`src/rtl/bcd_digit_sequencer_pkg.sv`:
```
// Shared types and constants for the binary-to-BCD digit sequencer.
package bcd_digit_sequencer_pkg;

  localparam int unsigned DIGITS   = 4;
  localparam int unsigned BCD_W    = 4;
  localparam int unsigned VALUE_W  = 13;
  localparam int unsigned COUNT_W  = 2;
  localparam int unsigned DIGITS_W = DIGITS * BCD_W;

  localparam logic [COUNT_W-1:0] COUNT_LAST = COUNT_W'(DIGITS - 1);
  localparam logic [DIGITS-1:0]  BLANK_RST  = 4'b1110;

  typedef enum logic [1:0] {
    ST_IDLE = 2'd0,
    ST_CONV = 2'd1,
    ST_DONE = 2'd2
  } state_e;

  // Leading-zero mask: bit k set iff digits k..3 are all zero; ones digit never blanked.
  function automatic logic [DIGITS-1:0] blank_of(input logic [DIGITS_W-1:0] d);
    logic [DIGITS-1:0] b;
    b[0] = 1'b0;
    b[3] = (d[15:12] == 4'd0);
    b[2] = b[3] && (d[11:8] == 4'd0);
    b[1] = b[2] && (d[7:4] == 4'd0);
    return b;
  endfunction

endpackage

```
`src/rtl/bcd_digit_sequencer_qr.sv`:
```
// Combinational divide-by-ten: quotient and BCD remainder of a 13-bit value.
module bcd_digit_sequencer_qr
  import bcd_digit_sequencer_pkg::*;
(
  input  logic [VALUE_W-1:0] dividend,
  output logic [VALUE_W-1:0] quotient,
  output logic [BCD_W-1:0]   remainder
);

  logic [VALUE_W-1:0] product;

  always_comb begin
    quotient  = dividend / VALUE_W'(10);
    product   = quotient * VALUE_W'(10);
    remainder = BCD_W'(dividend - product);
  end

endmodule

```
`src/rtl/bcd_digit_sequencer.sv`:
```
// Sequential binary-to-BCD converter: one shared divide-by-ten over four iterations,
// with start/busy/done handshake and leading-zero blanking mask.
module bcd_digit_sequencer
  import bcd_digit_sequencer_pkg::*;
(
  input  logic                clk,
  input  logic                rst,
  input  logic                start,
  input  logic [VALUE_W-1:0]  value,
  output logic                busy,
  output logic                done,
  output logic [DIGITS_W-1:0] digits,
  output logic [DIGITS-1:0]   blank
);

  state_e              state_q, state_d;
  logic [VALUE_W-1:0]  work_q, work_d;
  logic [COUNT_W-1:0]  count_q, count_d;
  logic [DIGITS_W-1:0] sr_q, sr_d;
  logic [DIGITS_W-1:0] digits_q, digits_d;
  logic [DIGITS-1:0]   blank_q, blank_d;
  logic                busy_q, busy_d;
  logic                done_q, done_d;

  logic [VALUE_W-1:0]  quo;
  logic [BCD_W-1:0]    rem;

  bcd_digit_sequencer_qr u_qr (
    .dividend  (work_q),
    .quotient  (quo),
    .remainder (rem)
  );

  // Next-state and datapath; remainders enter at the top so the first lands in the ones slot.
  always_comb begin
    state_d  = state_q;
    work_d   = work_q;
    count_d  = count_q;
    sr_d     = sr_q;
    digits_d = digits_q;
    blank_d  = blank_q;

    case (state_q)
      ST_IDLE: begin
        if (start) begin
          work_d  = value;
          count_d = '0;
          state_d = ST_CONV;
        end
      end
      ST_CONV: begin
        sr_d    = {rem, sr_q[DIGITS_W-1:BCD_W]};
        work_d  = quo;
        count_d = count_q + COUNT_W'(1);
        if (count_q == COUNT_LAST) begin
          state_d  = ST_DONE;
          digits_d = sr_d;
          blank_d  = blank_of(sr_d);
        end
      end
      ST_DONE: state_d = ST_IDLE;
      default: state_d = ST_IDLE;
    endcase

    busy_d = (state_d != ST_IDLE);
    done_d = (state_d == ST_DONE);
  end

  always_ff @(posedge clk or posedge rst) begin
    if (rst) begin
      state_q  <= ST_IDLE;
      work_q   <= '0;
      count_q  <= '0;
      sr_q     <= '0;
      digits_q <= '0;
      blank_q  <= BLANK_RST;
      busy_q   <= 1'b0;
      done_q   <= 1'b0;
    end else begin
      state_q  <= state_d;
      work_q   <= work_d;
      count_q  <= count_d;
      sr_q     <= sr_d;
      digits_q <= digits_d;
      blank_q  <= blank_d;
      busy_q   <= busy_d;
      done_q   <= done_d;
    end
  end

  assign busy   = busy_q;
  assign done   = done_q;
  assign digits = digits_q;
  assign blank  = blank_q;

endmodule
```
`config.mk`:
```
export PLATFORM = ihp-sg13g2
export DESIGN_NAME = bcd_digit_sequencer
export DESIGN_NICKNAME = d
export VERILOG_FILES = /design/src/rtl/bcd_digit_sequencer_pkg.sv /design/src/rtl/bcd_digit_sequencer_qr.sv /design/src/rtl/bcd_digit_sequencer.sv
export SDC_FILE = /design/constraint.sdc
export NUM_CORES = 1
export LEC_CHECK = 0
export ABC_AREA = 0
export BUFFER_PORTS_ARGS = -buffer_cell sg13g2_buf_2
export CAP_MARGIN = 10
export CORE_UTILIZATION = 30
export DETAILED_ROUTE_END_ITERATION = 16
export SYNTH_ARGS = -nofsm -noshare
export SYNTH_HDL_FRONTEND = slang
export SYNTH_SLANG_ARGS = --single-unit
```
`constraint.sdc`:
```
create_clock -name clk -period 4.35 [get_ports clk]
set_input_delay 0.6525 -clock clk [delete_from_list [all_inputs] [get_ports clk]]
set_output_delay 0.6525 -clock clk [all_outputs]
set_load 0.02 [all_outputs]
```
# After elaboration in Yosys (flattened, before gate mapping)
# Cells that the tools add are included.
# word_totals
elab_cells	33
regBits	54
romBits	0
latchBits	0
mem_count	0
ramBits	0
# op_classes
n_reduce_logical	10
mul	1
div	1
eq_ne	4
add_sub_neg	2
shift	0
bitwise_logic	0
muxes	7
magnitude_cmp	0
# op_table
operator	count
case mux 13 bit (2 select lines)	1
divider 13 x 4 -> 13 bit (second input constant)	1
multiplier 13 x 3 -> 3 bit (second input constant)	1
two-way mux 13 bit	1
logical NOT 4 bit	3
case mux 2 bit (2 select lines)	2
two-way mux 2 bit	3
equality test 2 bit (second input constant)	2
AND reduction 2 bit	2
nonzero test 2 bit	2
subtractor 4 bit	1
adder 2 x 1 -> 2 bit (second input constant)	1
equality test 2 x 1 -> 1 bit (second input constant)	1
logical AND 1 bit	2
logical NOT 2 bit	1
!= test 2 bit (second input constant)	1

# Longest topological paths before layout
# Gate-level depths: netlist of the first run.
# logic_depth
ltp_word	6
ltp_mapped	16

# Cells and area by module
# From an unflattened synthesis of the first run, not the netlist that was laid out.
# unflattened
cells_unflattened	406
hier_area_um2	6304.2
# by_module_without_submodules
module	seq_area_each_um2	instances	area_per_inst_um2	cells_per_inst
bcd_digit_sequencer	2400.5	1	3746.1	159
bcd_digit_sequencer_qr	0.0	1	2558.1	247

# Worst setup path after synthesis of the first run
# Ideal clock, no wire load.
# synth_timing
path_type	reg2reg
start	reg work_q[12]
end	reg blank_q[3] (netlist: blank[3])
arrival_ns	1.974
path_stages_with_launch	16
path_slack_ns	2.247
setup_time_ns	0.130
period_less_slack_ns	2.103
cell_sequence	dfrbpq_1 buf_16 buf_16 and3_1 o21ai_1 nand4_1 a21o_1 buf_8 a21o_1 a21oi_2 nor3_1 or4_1 a221oi_1 nand2_1 a221oi_1 a21oi_1
# synth_via
elab_chain_len	4
# synth_lines
element	line	text
start: declaration	bcd_digit_sequencer.sv:17	logic [VALUE_W-1:0] work_q, work_d;
start signal: assignment	bcd_digit_sequencer.sv:81	work_q <= work_d;
divider 13 x 4 -> 13 bit	bcd_digit_sequencer_qr.sv:13	quotient = dividend / VALUE_W'(10);
multiplier 13 x 3 -> 3 bit	bcd_digit_sequencer_qr.sv:14	product = quotient * VALUE_W'(10);
subtractor 4 bit	bcd_digit_sequencer_qr.sv:15	remainder = BCD_W'(dividend - product);
logical NOT 4 bit	bcd_digit_sequencer_pkg.sv:23	b[3] = (d[15:12] == 4'd0);
end signal: assignment	bcd_digit_sequencer.sv:85	blank_q <= blank_d;
end: declaration	bcd_digit_sequencer.sv:21	logic [DIGITS-1:0] blank_q, blank_d;
# Every way passes these cells.
# A chain may end at the register's enable or synchronous reset.

# Worst setup path after layout of the first run
# layout_timing
start	reg work_q[8]
end	reg blank_q[3] (netlist: blank[3])
# The elaborated chain is that of the path after synthesis.

==> results.txt, run 1 <==
Outcome: finished, final reports clean
Initial DRC count: 168
Syn. warnings: 1
H-Tree Depth: 3
Worst hold slack: 303 ps
CP Launch Type: register
Share of cells above drive strength 1: 14.0%
Via count: 3256
Critical Path End Type: register
PortBufs: 36
First-pass GRT wire length: 20500 µm
Area Growth Syn to Fin: 6.23%
Routed WL: 12500 µm
Synth Instances: 423
Pin count of the biggest net entering global routing: 9
Final Non-Filler Cells: 479
Vias per cell: 6.80
Initial antenna violation count: 0
Synth unique cells: 39
Vias in the first global route: 3326
Worst-Margin Slew: 356 ps
Critical path origin: work_q[8]
Core ar.: 20800 µm²
Total GRT Usage: 5.21%
Clock Root Buffer: buf_8
Die height: 180 µm
Yosys reg bits: 49
Setup Skew: 1.37 ps
GP Congestion: 0.498
Mapped Area: 6350 µm²
CTS tree: built
Slew Viols, Final: 0
Final setup fails: 0
Hold Path Depth: 2
Clock slew seen by the registers of the worst setup and hold paths: 30 ps
Hold Buf Count CTS: 0
DP HPWL: 9870 µm
Chip width: 180 µm
RSZ-0062 raised after global routing: false
Final hold violation count: 0
Worst R2R Path Depth: 14
Setup_tns: 0 ps
Max Cap Viol: 0
ANT nets after route: 0
Tap cells: 0
Mapped Nets: 439
Most frequent cells in the layout: dfrbpq_1, buf_1, nand2_1, buf_2
CP required: 4390 ps
Launch point of the worst reg-to-reg path: work_q[8]
Critical path type: reg -> reg
Top post-synthesis cells by area: dfrbpq_1, mux2_1, o21ai_1, a21oi_1, nand2_1
Ports: 38
TritonRoute pass-1 iters: 4
Clk buf depth: 2
Crit-path max FO: 8
Fillers: 1424
Max_slew headroom: 85.8%
Sequential fraction of the synthesis area: 37.8%
PostCTS Resize Cnt: 0
Fin crit period: 2930 ps
Synth top area share: 37.8%
Final worst-path setup slack: 1420 ps
Worst skew pair latency: 170 ps
Starting Density: 30.5%
Fin crit share: 67.5%
Yosys top cell by area: dfrbpq_1
Residual DRC: 0
Placed insts: 463
Fmax: 0.341 GHz
Total gr overflow: 0
Number of nets in the layout: 490
# clock sinks: 49
CTS buffer count: 9
Most common cell after layout, fill and taps aside: dfrbpq_1
DR WL/cell: 26.0 µm
Cell Rows: 38
Syn Area/Cell: 15.0 µm²
Post-CTS Setup Bufs: 0
ANT cells: 0
Ys flop type: dfrbpq_1
Hold Path Origin: digits[14]
Hold crit path type: reg -> reg
Worst EP arrival: 2970 ps
Placement Setup Slack: 1500 ps
Die area: 32600 µm²
Max-fanout violation count: 0
==> routing by layer <==
layer / vias up / wire length [µm] / global-route usage (%)
Metal1: 1642 / - / -
Metal2: 1520 / 6630 / 13.6
Metal3: 94 / 5340 / 7.81
Metal4: 0 / 510 / 0.137
Metal5: - / 0 / 0
==> per-stage QoR <==
step	utilization, %	instance area (µm²)
floorplan	-	6350
global placement	31.2	6490
detailed placement	31.2	6490
CTS	32.4	6740
global route	32.4	6740
finish	32.4	6740
==> final cells by class <==
cell class	count	area, µm²	area share (%)
clock buffer	9	212	3.15
clock inverter	7	38.1	0.565
inverter	23	125	1.86
multi-input combinational	315	3350	49.7
sequential	49	2400	35.6
tie	1	7.26	0.108
timing repair buffer	75	610	9.04
==> critical path, stage by stage, from the launching register on <==
cell,delay [ps]
dfrbpq_1,240
buf_1,210
buf_1,200
or2_1,140
a21oi_1,80
nor4_1,190
a22oi_1,260
and3_2,190
or2_1,180
o21ai_1,130
nand3_1,180
a221oi_1,310
nand2_1,110
a221oi_1,250
a21oi_1,130
==> synthesized netlist by cell type (all sizes together), types with 13 or more instances <==
master,number
buf,35
nand2b,13
a22oi,21
and2,14
o21ai,31
mux2,29
nand2,39
nor2,37
inv,23
dfrbpq,49
nand3,14
a21oi,33
nor3,20
==> state kept, by name (all words and copies together) (netlist names) <==
signal / count
count_q: 2
done: 1
digits: 16
sr_q: 12
busy: 1
work_q: 13
state_q: 1
blank: 3
==> worst paths after layout <==
kind / slack (ps) / end
worst max-delay path: 1420 / blank[3]
worst max register to register: 1420 / blank[3]
worst min-delay path: 300 / digits[14]
min in group asynchronous: 750 / digits[8]
max in group asynchronous: 3070 / blank[2]
worst min register to register: 300 / digits[14]
==> cell families (layout without fill, tap and decap cells) <==
| family | count (synthesis) | count (layout) | synth area share (%) |
|---|---|---|---|
| buffers and inverters | 58 | 114 | 9.29 |
| DFF | 49 | 49 | 37.8 |
| other | 1 | 1 | 0.114 |
| xor gates and xnor gates | 7 | 7 | 1.60 |
| AOI/OAI and AO/OA | 101 | 101 | 16.5 |
| muxes | 30 | 30 | 8.89 |
| and+or+nand+nor | 177 | 177 | 25.7 |
Power of run 1 is left out: the tool's default activity adds up to more than one toggle a clock period on the data nets, which glitch-free logic cannot reach.
==> run 2: changes to the inputs <==
==> constraint.sdc (replaced) <==
create_clock -name clk -period 2.65 [get_ports clk]
set_input_delay 0.3975 -clock clk [delete_from_list [all_inputs] [get_ports clk]]
set_output_delay 0.3975 -clock clk [all_outputs]
set_load 0.02 [all_outputs]
==> results.txt, run 2 (same netlist as run 1, synthesis figures left out) <==
Via count: 3319
Final hold violation count: 0
GR Util Metal4: 0.123%
Final setup fails: 0
RSZ-0062 raised after global routing: false
Tap cells: 0
# clock sinks: 49
CTS buffer count: 9
Routed length on Metal4: 710 µm
Routing usage on Metal2: 14.7%
Most common cell after layout, fill and taps aside: dfrbpq_1
Fmax: 0.406 GHz
Setup_tns: 0 ps
Cell Rows: 38
Die area: 32600 µm²
Starting Density: 30.5%
Critical path type: reg -> reg
PostCTS Resize Cnt: 0
DP HPWL: 10300 µm
Pin count of the biggest net entering global routing: 9
Worst R2R Path Depth: 14
Residual DRC: 0
Metal3 WL: 5440 µm
First-pass GRT wire length: 21000 µm
TritonRoute pass-1 iters: 5
GRT Metal3 Usage: 7.64%
Clock Root Buffer: buf_8
Area Growth Syn to Fin: 7.80%
Hold crit path type: reg -> reg
Vias per cell: 6.77
Initial DRC count: 231
CTS tree: built
Vias in the first global route: 3261
Crit-path max FO: 8
ANT nets after route: 0
Ports: 38
Launch point of the worst reg-to-reg path: work_q[12]
Final Cell Area: 6840 µm²
Most frequent cells in the layout: dfrbpq_1, buf_2, buf_1
Fin crit share: 92.9%
Critical Path End Type: register
Clock slew seen by the registers of the worst setup and hold paths: 30 ps
Fillers: 1403
CP max-delay cell: dfrbpq_1
GP Congestion: 0.485
Placed instance area: 6520 µm²
CP Launch Type: register
Critical Path Max Stage Delay: 270 ps
Max FFs per register: 16
DR WL/cell: 26.5 µm
Register Area: 2400 µm²
Number of nets in the layout: 501
Core ar.: 20800 µm²
Initial antenna violation count: 0
Die height: 180 µm
Max_slew headroom: 81.9%
Slew Viols, Final: 0
PortBufs: 36
Clk buf depth: 2
Chip width: 180 µm
Critical path origin: work_q[12]
Crit-path cells: buf_2 -> and2_1 -> a22oi_1 -> o21ai_1 -> a21o_1 -> nand3_1 -> buf_1 -> a21oi_2 -> nor3_1 -> or4_1 -> a221oi_1 -> nand2_1 -> a221oi_1 -> a21oi_1
Worst skew pair latency: 170 ps
Outcome: finished, final reports clean
Wire length on Metal2: 6840 µm
GRT Max-Usage Layer: Metal2
H-Tree Depth: 3
Max Cap Viol: 0
Hold Path Origin: blank[3]
Combined area of the multi-input logic cells: 3350 µm²
Worst EP arrival: 2510 ps
Worst-Margin Slew: 454 ps
Total GRT Usage: 5.41%
Routed WL: 13000 µm
Total gr overflow: 0
Hold Path Depth: 2
Max-fanout violation count: 0
Fin crit period: 2460 ps
Setup Skew: 3.49 ps
Share of cells above drive strength 1: 15.3%
Cell mode on critical path: a221oi_1
CP required: 2690 ps
ANT cells: 0
-- run 2: changes by cell type in the layout (fill, tap and decap cells not counted) --
cell,change
buf_2,+7
buf_4,+1
buf_1,+3
-- run 2: cell type report --
cell class | count | area share, %
repair buffers | 86 | 10.4
clock buffers | 9 | 3.10
tie cells | 1 | 0.106
clock inverters | 7 | 0.557
flip-flops and latches | 49 | 35.1
multi-input cells | 315 | 49.0
inverters | 23 | 1.83
-- run 2: routing by layer --
metal	vias to the layer above	part of all wire, %
Metal1	1667	-
Metal2	1511	53
Metal3	139	42
Metal4	2	5.5
Metal5	-	0.023
-- run 2: final timing paths --
path                              endpoint  slack [ps]
worst max register to register    blank[1]         190
worst min-delay path              blank[3]         300
min in group asynchronous       work_q[11]         550
worst max-delay path              blank[1]         190
worst min register to register    blank[3]         300
max in group asynchronous       digits[14]        1440
-- run 2: through the flow --
step / util [%] / worst slack (ps) / instances / hold slack, ps
6_report: 32.9 / 187 / 490 / 305
5_1_grt: 32.9 / 1.01 / 490 / 327
4_1_cts: 32.5 / 142 / 482 / 309
3_5_place_dp: 31.3 / 165 / 466 / 299
3_3_place_gp: 31.3 / 140 / 466 / 298
2_1_floorplan: - / 547 / 423 / 281
-- run 2: worst max-delay path, delay by kind of cell, from the launching register on --
kind | cells | cell delay, ps
DFF | 1 | 270
buffers and inverters | 2 | 290
and+or+nand+nor | 5 | 630
AOI/OAI and AO/OA | 7 | 1150
-- run 2: what timing repair did --
action / CTS / global route
hold buffers: 0 / 0
setup endpoints to repair: 0 / 9
setup buffers: 0 / 8
Power of run 2 is left out for the same reason.
==> run 3: changes to the inputs <==
--- a/config.mk
+++ b/config.mk
@@ -5,11 +5,12 @@
 export SDC_FILE = /design/constraint.sdc
 export NUM_CORES = 1
 export LEC_CHECK = 0
-export ABC_AREA = 0
+export ABC_AREA = 1
 export BUFFER_PORTS_ARGS = -buffer_cell sg13g2_buf_2
 export CAP_MARGIN = 10
 export CORE_UTILIZATION = 30
 export DETAILED_ROUTE_END_ITERATION = 16
+export SLEW_MARGIN = 15
 export SYNTH_ARGS = -nofsm -noshare
 export SYNTH_HDL_FRONTEND = slang
 export SYNTH_SLANG_ARGS = --single-unit
==> constraint.sdc (replaced) <==
create_clock -name clk -period 2.8 [get_ports clk]
set_input_delay 0.42 -clock clk [delete_from_list [all_inputs] [get_ports clk]]
set_output_delay 0.42 -clock clk [all_outputs]
set_load 0.02 [all_outputs]
==> results.txt, run 3 <==
Max Cap Viol: 0
Top cells by count, synth: nand2_1, dfrbpq_1, inv_1
Cell with the most instances after synthesis: nand2_1
Setup Skew: 5.41 ps
Fmax: 0.304 GHz
H-Tree Depth: 3
# clock sinks: 49
Ys flop type: dfrbpq_1
Clock slew seen by the registers of the worst setup and hold paths: 50 ps
Critical Path Max Stage Delay: 210 ps
Combined area of the multi-input logic cells: 2030 µm²
Yosys top cell by area: dfrbpq_1
Mux share of post-synthesis cell area: 2.32%
Yosys reg bits: 49
Via count: 2675
Failing checks: setup timing
Fin crit period: 3290 ps
Xor/xnor cell area share of the yosys netlist: 1.24%
Final setup fails: 13
Launch point of the worst reg-to-reg path: work_q[10]
Tap cells: 0
ANT nets after route: 0
Mapped Nets: 328
CP Launch Type: register
Final Cell Area: 6130 µm²
Fillers: 966
Cell Rows: 32
Area Growth Syn to Fin: 30.5%
Initial DRC count: 171
CP max-delay cell: dfrbpq_2
Top post-synthesis cells by area: dfrbpq_1, nand2_1, nand2_2, nand3_1, o21ai_1
Wire length on Metal2: 5460 µm
CP required: 2900 ps
Syn Area/Cell: 15.1 µm²
PortBufs: 36
Max_slew headroom: 88.3%
First-pass GRT wire length: 16400 µm
Metal3 WL: 4030 µm
Total GRT Usage: 5.45%
Worst skew pair latency: 240 ps
Compound-Gate Fraction of Synth Area: 11.2%
Placed instance area: 5370 µm²
Routed length on Metal4: 518 µm
Crit-path max FO: 4
Max FFs per register: 16
Sequential fraction of the synthesis area: 51.1%
RR Endpoint: sr_q[13]
Residual DRC: 0
CTS tree: built
Simple-gate share of the synthesized area: 27.4%
Worst R2R Path Depth: 40
Main combinational cell family by area after synthesis: simple AND/OR/NAND/NOR gates
Number of nets in the layout: 493
Clk buf depth: 2
Clock Root Buffer: buf_4
Max-fanout violation count: 0
Worst EP arrival: 3390 ps
Die area: 25600 µm²
Most frequent cells in the layout: buf_1, buf_2, nand2_1
Syn. warnings: 1
Core ar.: 15100 µm²
Vias in the first global route: 2732
TritonRoute pass-1 iters: 4
Critical Path End Type: register
Critical path type: reg -> reg
Die height: 160 µm
Outcome: finished, violations left
Mapped Area: 4700 µm²
Routed WL: 10000 µm
Final worst-path setup slack: -486 ps
Ports: 38
Share of cells above drive strength 1: 23.0%
DP HPWL: 6860 µm
Hold crit path type: reg -> reg
CTS buffer count: 9
Critical path origin: work_q[10]
Initial antenna violation count: 0
Worst-Margin Slew: 294 ps
Vias per cell: 5.55
Cell mode on critical path: nand2_2
Synth Instances: 312
Synth top area share: 51.1%
Final hold violation count: 0
Most common cell after layout, fill and taps aside: buf_1
Pin count of the biggest net entering global routing: 9
Starting Density: 31.1%
ANT cells: 0
Total gr overflow: 0
Synth unique cells: 28
DR WL/cell: 20.8 µm
RSZ-0062 raised after global routing: true
Critical Path Sink: sr_q[13]
Fin crit share: 117%
Slew Viols, Final: 0
GP Congestion: 0.470
Register Area: 2400 µm²
Flop-to-flop setup slack: -490 ps
Chip width: 160 µm
-- run 3: cell type report --
type / instances / area share (%)
Timing Repair Buffer: 164 / 21.0
Sequential cell: 49 / 39.2
Multi-Input combinational cell: 214 / 33.2
Tie cell: 1 / 0.118
Inverter: 38 / 3.76
Clock inverter: 7 / 0.622
Clock buffer: 9 / 2.13
-- run 3: logic make-up after synthesis --
logic type / Yosys count
XOR/XNOR: 4
buffers and inverters: 48
flip-flops: 49
AO/OA/AOI/OAI: 55
multiplexers: 6
AND/OR/NAND/NOR: 149
other: 1
-- run 3: worst max-delay path: cells and delay by family (launching register included) --
family	cells	cell delay [ps]
and+or+nand+nor	34	2590
buffers and inverters	4	280
DFF	1	210
AOI/OAI and AO/OA	2	90
-- run 3: metrics by stage --
stage	setup WS [ps]	setup TNS [ps]	hold WS [ps]	utilization (%)	instances
finish	-486	-5330	292	40.6	482
floorplan	82.4	0	266	-	312
global route	-783	-9260	311	40.6	482
detailed placement	-282	-2510	281	35.6	396
CTS	-221	-2430	296	40.4	486
global placement	-59.2	-404	278	35.6	396
-- run 3: what timing repair did --
| item | CTS | global route |
|---|---|---|
| gates resized for setup | 6 | 24 |
| setup buffers | 74 | 19 |
| pin swaps | 10 | 14 |
| setup endpoints to repair | 10 | 14 |
| hold buffers | 0 | 0 |
-- run 3: worst min path at each step --
stage / endpoint / start / depth (start not counted) / slack (ps)
2_1_floorplan: state_q[0] / state_q[0] / 1 / 270
3_3_place_gp: sr_q[7] / sr_q[7] / 2 / 280
3_5_place_dp: sr_q[7] / sr_q[7] / 2 / 280
4_1_cts: sr_q[7] / sr_q[7] / 2 / 300
5_1_grt: sr_q[8] / sr_q[8] / 2 / 310
6_report: sr_q[7] / sr_q[7] / 2 / 290
-- run 3: metal layers --
metal   GRT usage, %  part of all wire [%]  up-vias
Metal5             0                  0.17        -
Metal4         0.653                   5.2        2
Metal3          7.82                    40       89
Metal2          14.2                    54     1197
Metal1             -                     -     1387
Power of run 3 is left out for the same reason.
